### src/rtl/game_pkg.sv
// Shared types and helpers for the N-player game-round controller.
// Provides the FSM state encoding and the width rule for the player-value sum.
package game_pkg;

    typedef enum logic [2:0] {
        ST_LOCKED  = 3'd0,
        ST_ENTRY   = 3'd1,
        ST_SUM     = 3'd2,
        ST_DONE    = 3'd3,
        ST_LOCKOUT = 3'd4
    } game_state_t;

    // Wide enough that N full-scale values never overflow the sum.
    function automatic int sum_width(input int n_players, input int data_w);
        return data_w + $clog2(n_players);
    endfunction

endpackage

### src/rtl/player_slot.sv
// One player channel: a captured value and a per-round loaded flag.
// A load is accepted only once per round; clear drops the flag but keeps the value.
module player_slot
    import game_pkg::*;
#(
    parameter int DATA_W = 4
) (
    input  logic              clock,
    input  logic              reset,
    input  logic              load,
    input  logic              clear,
    input  logic [DATA_W-1:0] din,
    output logic [DATA_W-1:0] value,
    output logic              loaded
);

    always_ff @(posedge clock or negedge reset) begin
        if (!reset) begin
            value  <= '0;
            loaded <= 1'b0;
        end else if (clear) begin
            loaded <= 1'b0;
        end else if (load && !loaded) begin
            value  <= din;
            loaded <= 1'b1;
        end
    end

endmodule

### src/rtl/game_round_controller.sv
// Password-gated N-player round controller: captures one value per player and registers their sum.
// Define GAME_LOCKOUT_EN to add the wrong-password try counter and timed lockout.
module game_round_controller
    import game_pkg::*;
#(
    parameter int                N_PLAYERS      = 2,
    parameter int                DATA_W         = 4,
    parameter int                PW_W           = 4,
    parameter logic [PW_W-1:0]   PASSWORD       = 4'hB,
    parameter int                MAX_TRIES      = 3,
    parameter int                LOCKOUT_CYCLES = 8
) (
    input  logic                                      clock,
    input  logic                                      reset,
    input  logic                                      password_button,
    input  logic [PW_W-1:0]                           password,
    input  logic [N_PLAYERS-1:0]                      player_button,
    input  logic [N_PLAYERS*DATA_W-1:0]               player_in,
    output logic [N_PLAYERS*DATA_W-1:0]               player_value,
    output logic [N_PLAYERS-1:0]                      player_loaded,
    output logic [sum_width(N_PLAYERS, DATA_W)-1:0]   sum,
    output logic                                      sum_valid,
    output logic                                      red_LED,
    output logic                                      green_LED,
    output logic                                      locked_out
);

    localparam int SUM_W = sum_width(N_PLAYERS, DATA_W);

    if (N_PLAYERS < 2 || MAX_TRIES < 1 || LOCKOUT_CYCLES < 1) begin : g_bad_cfg
        $error("game_round_controller: invalid parameter set");
    end

    game_state_t        state_reg;
    game_state_t        state_next;
    logic               pw_ok;
    logic               all_loaded;
    logic               round_clear;
    logic [SUM_W-1:0]   sum_next;

    assign pw_ok       = password_button && (password == PASSWORD);
    assign all_loaded  = &player_loaded;
    assign round_clear = (state_reg == ST_DONE) && password_button;

`ifdef GAME_LOCKOUT_EN
    localparam int TRY_W  = $clog2(MAX_TRIES + 1);
    localparam int LOCK_W = (LOCKOUT_CYCLES > 1) ? $clog2(LOCKOUT_CYCLES) : 1;

    logic [TRY_W-1:0]  try_cnt_reg;
    logic [LOCK_W-1:0] lock_cnt_reg;
    logic              pw_bad;
    logic              lockout_hit;

    assign pw_bad      = password_button && (password != PASSWORD);
    assign lockout_hit = (state_reg == ST_LOCKED) && pw_bad
                         && (try_cnt_reg == TRY_W'(MAX_TRIES - 1));

    always_ff @(posedge clock or negedge reset) begin
        if (!reset) begin
            try_cnt_reg  <= '0;
            lock_cnt_reg <= '0;
        end else begin
            if (state_reg == ST_LOCKED && pw_ok) begin
                try_cnt_reg <= '0;
            end else if (state_reg == ST_LOCKED && pw_bad) begin
                try_cnt_reg <= try_cnt_reg + 1'b1;
            end else if (state_reg == ST_LOCKOUT && lock_cnt_reg == '0) begin
                try_cnt_reg <= '0;
            end

            // Loading on entry makes the lockout last exactly LOCKOUT_CYCLES cycles.
            if (lockout_hit) begin
                lock_cnt_reg <= LOCK_W'(LOCKOUT_CYCLES - 1);
            end else if (state_reg == ST_LOCKOUT && lock_cnt_reg != '0) begin
                lock_cnt_reg <= lock_cnt_reg - 1'b1;
            end
        end
    end
`endif

    always_ff @(posedge clock or negedge reset) begin
        if (!reset) begin
            state_reg <= ST_LOCKED;
        end else begin
            state_reg <= state_next;
        end
    end

    always_comb begin
        state_next = state_reg;
        case (state_reg)
            ST_LOCKED: begin
                if (pw_ok) begin
                    state_next = ST_ENTRY;
`ifdef GAME_LOCKOUT_EN
                end else if (lockout_hit) begin
                    state_next = ST_LOCKOUT;
`endif
                end
            end
            ST_ENTRY: begin
                if (all_loaded) begin
                    state_next = ST_SUM;
                end
            end
            ST_SUM: begin
                state_next = ST_DONE;
            end
            ST_DONE: begin
                if (password_button) begin
                    state_next = ST_LOCKED;
                end
            end
            ST_LOCKOUT: begin
`ifdef GAME_LOCKOUT_EN
                if (lock_cnt_reg == '0) begin
                    state_next = ST_LOCKED;
                end
`else
                state_next = ST_LOCKED;
`endif
            end
            default: begin
                state_next = ST_LOCKED;
            end
        endcase
    end

    always_comb begin
        red_LED    = 1'b0;
        green_LED  = 1'b0;
        locked_out = 1'b0;
        case (state_reg)
            ST_LOCKED:  red_LED   = 1'b1;
            ST_ENTRY:   green_LED = 1'b1;
            ST_SUM:     green_LED = 1'b1;
            ST_DONE:    green_LED = 1'b1;
            ST_LOCKOUT: begin
                red_LED    = 1'b1;
`ifdef GAME_LOCKOUT_EN
                locked_out = 1'b1;
`endif
            end
            default:    red_LED   = 1'b1;
        endcase
    end

    for (genvar gi = 0; gi < N_PLAYERS; gi++) begin : g_slot
        player_slot #(
            .DATA_W (DATA_W)
        ) u_slot (
            .clock  (clock),
            .reset  (reset),
            .load   ((state_reg == ST_ENTRY) && player_button[gi]),
            .clear  (round_clear),
            .din    (player_in[gi*DATA_W +: DATA_W]),
            .value  (player_value[gi*DATA_W +: DATA_W]),
            .loaded (player_loaded[gi])
        );
    end

    always_comb begin
        sum_next = '0;
        for (int i = 0; i < N_PLAYERS; i++) begin
            sum_next = sum_next + SUM_W'(player_value[i*DATA_W +: DATA_W]);
        end
    end

    // The sum is kept across rounds; only its valid flag is dropped on a new round.
    always_ff @(posedge clock or negedge reset) begin
        if (!reset) begin
            sum       <= '0;
            sum_valid <= 1'b0;
        end else if (state_reg == ST_SUM) begin
            sum       <= sum_next;
            sum_valid <= 1'b1;
        end else if (round_clear) begin
            sum_valid <= 1'b0;
        end
    end

endmodule

### config.mk
export PLATFORM = asap7
export DESIGN_NAME = game_round_controller
export DESIGN_NICKNAME = d
export VERILOG_FILES = /design/src/rtl/game_pkg.sv /design/src/rtl/player_slot.sv /design/src/rtl/game_round_controller.sv
export SDC_FILE = /design/constraint.sdc
export NUM_CORES = 1
export LEC_CHECK = 0
export ABC_AREA = 1
export BUFFER_PORTS_ARGS = -buffer_cell BUFx2_ASAP7_75t_R
export CORE_ASPECT_RATIO = 1.75
export CORE_MARGIN = 1.5
export CORE_UTILIZATION = 35
export CORNER = WC
export DETAILED_ROUTE_END_ITERATION = 10
export HOLD_SLACK_MARGIN = 10.0
export PLACE_DENSITY_LB_ADDON = 0.1
export SYNTH_ARGS = -nofsm -noshare
export SYNTH_HDL_FRONTEND = slang
export SYNTH_SLANG_ARGS = --single-unit
### constraint.sdc
# times in ps, capacitances in fF
create_clock -name clock -period 520 [get_ports clock]
set_input_delay 78 -clock clock [delete_from_list [all_inputs] [get_ports clock]]
set_output_delay 78 -clock clock [all_outputs]
set_load 1 [all_outputs]
==> impl_results.md, run 1 <==
- Die Span X: 8.08 um
- Area growth syn-to-layout: 29.1%
- Count of final max-slew check failures: 0
- Biggest register: g_slot.u_slot.value
- Layout cell share with drive strength beyond 1: a little under two fifths
- Root buffer cell: BUFx2
- Reg clk slew, reported paths: ~50 ps
- CTS tree: done
- Core area: about 43 um^2
- Vias per Instance: between 4 and 5
- CP Launch Type: flop
- GPL Wtd Cong: 0.504
- Pleak: around 0.17 uW
- Most frequent cells in the layout: 37 x BUFx2, 21 x INVx1, 18 x DFFASRHQNx1, 18 x TIEHIx1, 16 x NOR2x1
- Cts bufs inserted: 3
- Max Clock Freq: 2570 MHz
- Via count: 1045
- M2 Routed Length: just under 90 um
- Fin Setup TNS: 0 ps
- Max Cap Viol: 0
- Inst Count DP: around 220
- M4 WL post-DR: between 20 and 25 um
- Period utilization: 74.8%
- Antenna cells: 0
- Drt wl/cell: 1.26 um
- Minimum clock period: around 390 ps
- Final nets: between 150 and 200
- M3 wire len: roughly 150 um
- Post-synthesis cell count: 112
- Number of buffers added for setup after CTS: 0
- Synth warn: 1
- ANT nets after route: 0
- Post-synthesis sequential area ratio: a little over two fifths
- CP endpoint kind: output port
- Die height: 11.9 um
- Placed wire-length estimate: around 250 um
- Largest net degree at the start of global routing: 19
- Final hold viol count: 0
- Syn Area/Cell: ~0.14 um^2
- Peak supply drop: 0.00289 V
- Clk sinks: 18
- Total track usage: between 3 and 4%
- H-tree depth: 1
- Seq cells post-synth: 18
- Die area: 96.0 um^2
- Unrepaired setup endpoints after global routing: no
- Critical path class: reg2out
- Post-synth cell types: 27
- Crit path required time: 442 ps
- Actual slew at the worst max-slew pin: 125 ps
- Pwr Density: 10300 nW/um^2
- Starting Density: a little over a third
- First-pass GRT wire length: 483 um
- Clock Skew: 5.41 ps
- Vias in the first global route: 1087
- Worst-Skew Late Latency: 67 ps
- Max reg flops: 8
- Post-Syn Area: 15.8 um^2
- CTS-repair resized insts: 0
- Final setup violation count: 0
- IO Pins: 36
- Biggest regs: g_slot.u_slot.value (8), sum (5)
- Clock Tree Buf Depth: 2
- DRC: 0
- Commonest non-fill, non-tap cell in the layout: BUFx2
- Row cnt: 32
- Routed WL: around 280 um
- Worst Path Arrival: 311 ps
- IO buf count: 34
- 1st-iter DRT viols: 30
- Worst-path fanout max: 4
- Status: finished, final reports clean
- Relative slew slack: 60.9%
- Worst min path class: in2async
- Global route overflow: 0
- CTS Hold Bufs: 0
- First-pass iteration count of the detailed router: 2
- Non-Filler Instances: 225
[power breakdown]
group          total [uW]  internal (uW)  switching [uW]
Sequential           76.1           55.7            20.4
Clock                19.7           9.69            9.98
Combinational         114           61.5            52.2
Total                 210            127            82.6
[area by class of cell]
cell class                      count  area, um^2
Multi-Input combinational cell     63        6.93
Sequential cell                    18        6.82
Tap cell                           64        1.87
Tie cell                           19       0.831
Clock buffer                        4       0.394
Fill cell                         285        23.0
Timing Repair Buffer               34        2.48
Inverter                           23        1.06
[synth_stat cells, drive strengths merged]
master,instances,share of area [%]
BUF,6,5.6
NOR2,18,11
DFFASRHQN,18,43
NAND2,5,2.8
INV,23,6.7
OA211,1,0.74
AOI22,1,0.92
XOR2,1,1.0
AND2,4,2.8
AO21,15,9.0
OAI22,1,0.92
TIEHI,1,0.28
AND3,2,2.6
XNOR2,2,2.0
TIELO,1,0.28
FA,1,1.3
NOR3,1,1.0
OAI21,5,3.7
OA21,1,0.65
AOI21,5,3.7
[layer usage]
metal / global-route usage, % / vias to the layer above / part of all wire [%]
M7: 0 / - / 0
M6: 0 / 0 / 0
M5: 1.95 / 0 / 7.4
M4: 1.80 / 26 / 7.4
M3: 8.49 / 47 / 53
M2: 6.47 / 556 / 31
M1: - / 416 / -
[logic make-up after synthesis]
group | count (synthesis) | share of synthesized area, %
buffers and inverters | 29 | 12.4
adder cells (fa/ha/maj) | 1 | 1.29
AND/OR/NAND/NOR | 30 | 19.9
flip-flops | 18 | 43.2
other | 2 | 0.554
XOR/XNOR | 3 | 3.05
AO/OA/AOI/OAI | 29 | 19.7
[through the flow]
step	instance area [um^2]	power, uW	setup slack (ps)	utilization [%]	hold WS, ps
after floorplan	16.5	172	203	-	49.8
after global placement	20.0	192	190	46.1	85.2
after detailed placement	20.0	193	183	46.1	84.9
after CTS	20.4	213	125	47.0	15.9
after global routing	20.4	221	119	47.0	14.8
final	20.4	210	131	47.0	17.1
[worst max-delay path, stage by stage, from the launching register on]
cell and delay, ps:
DFFASRHQNx1 142, AND2x6 62, INVx1 13, BUFx2 27
[worst paths after layout]
path,startpoint,end,slack (ps),cells after the start
setup reg to reg,state_reg[0]$_DFFE_PN0P_,sum[4]$_DFFE_PN0P_,184,5
min in group clock,player_in[7],g_slot[1].u_slot.value[3]$_DFFE_PN0P_,38,2
setup / recovery,state_reg[1]$_DFFE_PN0P_,green_LED,131,3
hold / removal,reset,state_reg[1]$_DFFE_PN0P_,17,1
hold reg to reg,sum[0]$_DFFE_PN0P_,sum[0]$_DFFE_PN0P_,83,1
max in group asynchronous,reset,g_slot[1].u_slot.value[0]$_DFFE_PN0P_,467,1
Power figures use the tool's default switching activity.
==> run 2: changes to the inputs <==
- clock period: 520 -> 340 ps (I/O delays scaled with it)
==> run 2 against run 1 <==
  * Worst setup slack got worse by 110 ps
  * Final cell count increased by 8.4%
  * Register-to-register slack got worse by 160 ps
  * Core utilization increased by 3.2 points
  * Sequential power increased by 39%
  * Critical path type unchanged
  * Critical endpoint unchanged
==> impl_results.md, run 2 (same netlist as run 1, synthesis figures left out) <==
- Status: finished, final reports clean (unchanged)
- Reg2Reg Depth: 6 (was 5)
- ANT nets after route: 0 (unchanged)
- M3 Resource Use GR: 9.10% (was 8.49%)
- Placed wire-length estimate: 250 um (was 246 um)
- Max reg flops: 8 (unchanged)
- Core area: 43.4 um^2 (unchanged)
- Biggest register: g_slot.u_slot.value (unchanged)
- Starting Density: 36.4% (unchanged)
- M4 Track Usage GR: 1.89% (was 1.80%)
- Commonest non-fill, non-tap cell in the layout: BUFx2 (unchanged)
- DRC: 0 (unchanged)
- Count of final max-slew check failures: 0 (unchanged)
- Fin Setup TNS: 0 ps (unchanged)
- Final nets: 199 (was 180)
- First-pass GRT wire length: 501 um (was 483 um)
- 1st-iter DRT viols: 2 (was 30)
- Period utilization: 94.2%
- Vias per Instance: 4.56 (was 4.64)
- Biggest regs: g_slot.u_slot.value (8), sum (5) (unchanged)
- Clk sinks: 18 (unchanged)
- Final Cell Area: 21.8 um^2 (was 20.4 um^2)
- Critical path class: reg2out (unchanged)
- Global route overflow: 0 (unchanged)
- Peak supply drop: 0.00446 V (was 0.00289 V)
- Die Span X: 8.08 um (unchanged)
- Vias in the first global route: 1120 (was 1087)
- Largest net degree at the start of global routing: 19 (unchanged)
- H-tree depth: 1 (unchanged)
- Final setup violation count: 0 (unchanged)
- Layout cell share with drive strength beyond 1: 44.4% (was 37.9%)
- CP Launch Type: flop (unchanged)
- Global route hottest layer: M3 (unchanged)
- Via count: 1113 (was 1045)
- DP Area: 20.4 um^2 (was 20.0 um^2)
- Unrepaired setup endpoints after global routing: no (unchanged)
- Reg2reg setup slack: 22 ps (was 184 ps)
- Minimum clock period: about 320 ps
- Die area: 96.0 um^2 (unchanged)
- Actual slew at the worst max-slew pin: 120 ps (was 125 ps)
- Pwr Density: 15400 nW/um^2 (was 10300 nW/um^2)
- Pleak: 0.193 uW (was 0.173 uW)
- Clock Tree Buf Depth: 2 (unchanged)
- Drt wl/cell: 1.23 um (was 1.26 um)
- Worst min path class: in2async (unchanged)
- Max Clock Freq: 3120 MHz
- Max Cap Viol: 0 (unchanged)
- Hold_ws: 12.0 ps (was 17.1 ps)
- IO buf count: 34 (unchanged)
- RR Endpoint: g_slot[1].u_slot.value[0]$_DFFE_PN0P_ (was sum[4]$_DFFE_PN0P_)
- Die height: 11.9 um (unchanged)
- First-pass iteration count of the detailed router: 2 (unchanged)
- GPL Wtd Cong: 0.512 (was 0.504)
- CTS tree: done (unchanged)
- Final hold viol count: 0 (unchanged)
- Worst-path fanout max: 3 (was 4)
- Cts bufs inserted: 3 (unchanged)
- Area growth syn-to-layout: 38.0% (was 29.1%)
- Root buffer cell: BUFx2 (unchanged)
- Routed WL: 300 um (was 283 um)
- CP endpoint kind: output port (unchanged)
- M2 Resource Use GR: 6.66% (was 6.47%)
- Crit path required time: 289 ps (was 442 ps)
- IO Pins: 36 (unchanged)
- R2R Path Start: state_reg[1]$_DFFE_PN0P_ (was state_reg[0]$_DFFE_PN0P_)
- Worst Path Arrival: 269 ps (was 311 ps)
- Most frequent cells in the layout: 55 x BUFx2, 21 x INVx1, 18 x DFFASRHQNx1, 18 x TIEHIx1, 16 x NOR2x1 (was 37 x BUFx2, 21 x INVx1, 18 x DFFASRHQNx1, 18 x TIEHIx1, 16 x NOR2x1)
- Antenna cells: 0 (unchanged)
- Total track usage: 4.08% (was 3.85%)
- Relative slew slack: 62.6% (was 60.9%)
- Clock Skew: 5.98 ps (was 5.41 ps)
- Worst-Skew Late Latency: 67 ps (about the same)
- Reg clk slew, reported paths: 49 ps (about the same)
- Row cnt: 32 (unchanged)
## run 2: cell types whose count changed in the layout (fill, tap and decap cells not counted)
cell   change
BUFx2     +18
BUFx3      +1
## run 2: how the worst max path moves through the flow
stage / slack [ps] / start / end
after floorplan: 23 / state_reg[1]$_DFFE_PN0P_ / g_slot[1].u_slot.value[0]$_DFFE_PN0P_
after global placement: 18 / state_reg[0]$_DFFE_PN0P_ / sum[2]$_DFFE_PN0P_
after detailed placement: 15 / state_reg[0]$_DFFE_PN0P_ / sum[2]$_DFFE_PN0P_
after CTS: 17 / state_reg[1]$_DFFE_PN0P_ / green_LED
after global routing: 6 / state_reg[1]$_DFFE_PN0P_ / green_LED
final: 20 / state_reg[1]$_DFFE_PN0P_ / green_LED
## run 2: worst max-delay path: stages (launching register included)
cell	delay, ps
DFFASRHQNx1	113
AND2x6	51
INVx1	13
BUFx2	26
## run 2: per-stage QoR
step           power (uW)  setup WS [ps]  util [%]  cells
3_5_place_dp          303           14.5      47.1    227
5_1_grt               353           6.23      50.2    244
2_1_floorplan         264           22.7         -    129
3_3_place_gp          302           18.3      47.1    227
4_1_cts               339           17.1      49.5    240
6_report              335           19.6      50.2    244
## run 2: layout make-up
class | instances | area, um^2
fillers | 259 | 21.6
multi-input cells | 63 | 6.93
flip-flops and latches | 18 | 6.82
repair buffers | 53 | 3.88
well taps | 64 | 1.87
inverters | 23 | 1.06
tie cells | 19 | 0.831
clock buffers | 4 | 0.394
## run 2: per-layer routing
layer / vias up / wire (um)
M3: 53 / 163
M4: 29 / 23
M6: 0 / 0
M5: 0 / 22
M2: 577 / 91
M7: - / 0
M1: 454 / -
## run 2: repair_timing
action / 4_1_cts / 5_1_grt
hold buffers: 5 / 4
setup endpoints to repair: 2 / 0
endpoints found under the hold margin: 22 / 4
resized for setup: 0 / 0
setup buffers: 4 / 0
## run 2: power breakdown
| part | internal, uW | switching, uW | leakage [uW] |
|---|---|---|---|
| Sequential | 85.2 | 21.0 | 0.0433 |
| Clock | 14.8 | 15.1 | 0.00613 |
| Combinational | 105 | 94.0 | 0.143 |
| Total | 205 | 130 | 0.193 |
==> run 3: changes to the inputs <==
- CORE_UTILIZATION: 35 -> 47
==> run 3 against run 2 <==
  * Global-route usage rose by 0.89 points
  * Clock skew fell by 0.43 ps
  * First-iteration DRC count rose to 17 times the previous value
  * Worst setup slack lost 11 ps
  * Non-clock buffer count grew 1
  * Critical path depth is 2 higher
  * Clock power grew 2%
  * Combinational power is 4% higher
  * Wire length rose by 1.3%
  * Core utilization increased by 18 points
==> impl_results.md, run 3 (same netlist as run 1, synthesis figures left out) <==
- Status: finished, final reports clean (unchanged)
- Slowest CP cell: DFFASRHQNx1 (unchanged)
- Root buffer cell: BUFx2 (unchanged)
- Worst min path class: in2async (unchanged)
- Minimum clock period: 332 ps (was 320 ps)
- Fillers: 189 (was 259)
- Die Span X: 7.38 um (was 8.08 um)
- Critical path class: reg2reg (was reg2out)
- CP cell instances: BUFx3 -> BUFx2 -> NOR2x2 -> AND3x4 -> AO21x2 (was AND2x6 -> INVx1 -> BUFx2)
- Count of final max-slew check failures: 0 (unchanged)
- Antenna cells: 0 (unchanged)
- M4 WL post-DR: 22 um (was 23 um)
- CP Launch Type: flop (unchanged)
- CTS tree: done (unchanged)
- Crit path required time: 382 ps (was 289 ps)
- Clock Skew: 5.55 ps (was 5.98 ps)
- First-pass iteration count of the detailed router: 2 (unchanged)
- Final hold viol count: 0 (unchanged)
- Row cnt: 27 (was 32)
- Pleak: 0.194 uW (was 0.193 uW)
- Worst-path fanout max: 9 (was 3)
- Max Clock Freq: 3010 MHz (was 3120 MHz)
- Fin util: 68.6% (was 50.2%)
- Power share of the clock group: 8.9% (about the same)
- Area growth syn-to-layout: 36.8% (was 38.0%)
- M3 wire len: 168 um (was 163 um)
- First-pass GRT wire length: 485 um (was 501 um)
- Sw Ratio: 39.0% (was 38.8%)
- M2 Routed Length: 92 um (was 91 um)
- Max Cap Viol: 0 (unchanged)
- Routed WL: 304 um (was 300 um)
- Clk sinks: 18 (unchanged)
- GPL Wtd Cong: 0.515 (was 0.512)
- Actual slew at the worst max-slew pin: 123 ps (was 120 ps)
- Core area: 31.5 um^2 (was 43.4 um^2)
- Global route overflow: 0 (unchanged)
- Relative slew slack: 61.7% (was 62.6%)
- Die height: 10.7 um (was 11.9 um)
- P_sw: 133 uW (was 130 uW)
- Cell-internal power: 207 uW (was 205 uW)
- Combinational Power Share: 60.4% (was 59.4%)
- Share of total power in sequential cells: 30.6% (was 31.7%)
- 1st-iter DRT viols: 33 (was 2)
- Starting Density: 50.1% (was 36.4%)
- H-tree depth: 1 (unchanged)
- Most frequent cells in the layout: 55 x BUFx2, 20 x INVx1, 18 x DFFASRHQNx1, 18 x TIEHIx1, 16 x NOR2x1 (was 55 x BUFx2, 21 x INVx1, 18 x DFFASRHQNx1, 18 x TIEHIx1, 16 x NOR2x1)
- Total track usage: 4.96% (was 4.08%)
- Drt wl/cell: 1.29 um (was 1.23 um)
- Max reg flops: 8 (unchanged)
- Placed wire-length estimate: 249 um (was 250 um)
- Worst Path Arrival: 374 ps (was 269 ps)
- Final nets: 200 (was 199)
- Biggest register: g_slot.u_slot.value (unchanged)
- Clock Tree Buf Depth: 2 (unchanged)
- Vias in the first global route: 1176 (was 1120)
- DRC: 0 (unchanged)
- Pwr Density: 15800 nW/um^2 (was 15400 nW/um^2)
- Hold_ws: 9.33 ps (was 12.0 ps)
- Worst-Skew Late Latency: 67 ps (about the same)
- Vias per Instance: 4.92 (was 4.56)
- Total power: 340 uW (was 335 uW)
- CP peak stage delay: 103 ps (was 113 ps)
- Via count: 1157 (was 1113)
- Peak supply drop: 0.00468 V (was 0.00446 V)
- Cts bufs inserted: 3 (unchanged)
- IO buf count: 34 (unchanged)
- Layout cell share with drive strength beyond 1: 45.3% (was 44.4%)
- Post-place setup slack: 19.4 ps (was 14.5 ps)
- Die area: 78.7 um^2 (was 96.0 um^2)
- CP endpoint kind: flop (was output port)
- Commonest non-fill, non-tap cell in the layout: BUFx2 (unchanged)
- Reg clk slew, reported paths: 50 ps (was 49 ps)
- ANT nets after route: 0 (unchanged)
- Final setup violation count: 0 (unchanged)
- Period utilization: 97.6% (was 94.2%)
- Largest net degree at the start of global routing: 19 (unchanged)
- IO Pins: 36 (unchanged)
- Biggest regs: g_slot.u_slot.value (8), sum (5) (unchanged)
- PnR worst setup slack: 8.07 ps (was 19.6 ps)
## run 3: area by class of cell
type / instances / area (um^2) / area share, %
tap: 54 / 1.57 / 7.29
sequential: 18 / 6.82 / 31.6
timing repair buffer: 54 / 3.97 / 18.4
multi-input combinational: 63 / 6.93 / 32.1
tie: 19 / 0.831 / 3.85
clock buffer: 4 / 0.394 / 1.82
inverter: 23 / 1.08 / 5.00
## run 3: worst paths after layout
path / startpoint / to / slack [ps] / cells after the start
hold / removal: reset / sum_valid$_DFFE_PN0P_ / 9 / 2
min in group clock: password_button / g_slot[0].u_slot.loaded$_DFFE_PN0P_ / 29 / 3
max in group asynchronous: reset / state_reg[1]$_DFFE_PN0P_ / 293 / 2
hold reg to reg: sum[0]$_DFFE_PN0P_ / sum[0]$_DFFE_PN0P_ / 84 / 1
setup reg to reg: state_reg[0]$_DFFE_PN0P_ / g_slot[0].u_slot.value[1]$_DFFE_PN0P_ / 8 / 5
setup / recovery: state_reg[0]$_DFFE_PN0P_ / g_slot[0].u_slot.value[1]$_DFFE_PN0P_ / 8 / 5
## run 3: per-stage QoR
stage / setup TNS, ps / instances / cell area [um^2]
3_3_place_gp: 0 / 218 / 20.2
2_1_floorplan: 0 / 129 / 16.5
3_5_place_dp: 0 / 218 / 20.2
4_1_cts: 0 / 234 / 21.5
5_1_grt: -0.414 / 235 / 21.6
6_report: 0 / 235 / 21.6
## run 3: routing by layer
metal	share of wire, %	vias up	track usage [%]
M7	0	-	0
M5	6.6	0	2.68
M6	0	0	0
M3	55	55	11.4
M1	-	456	-
M4	7.2	24	1.93
M2	30	622	7.77
## run 3: repair_timing
action                     4_1_cts  5_1_grt
setup buffers                    3        1
hold buffers                     9        0
setup endpoints to repair        2        5
hold endpoints to repair        26        0
resized for setup                1        2
## run 3: power groups by stage
stage / Clock, uW / Combinational, uW / Sequential [uW]
after global placement: 0 / 193 / 108
after floorplan: 0 / 152 / 112
after detailed placement: 0 / 196 / 108
final: 30.4 / 206 / 104
after CTS: 31.0 / 205 / 104
after global routing: 31.8 / 218 / 106
## run 3: worst max-delay path, delay by kind of cell, from the launching register on
| kind | cells | cell delay [ps] |
|---|---|---|
| AO/OA/AOI/OAI | 1 | 38 |
| flip-flops | 1 | 103 |
| AND/OR/NAND/NOR | 2 | 87 |
| buffers and inverters | 2 | 77 |
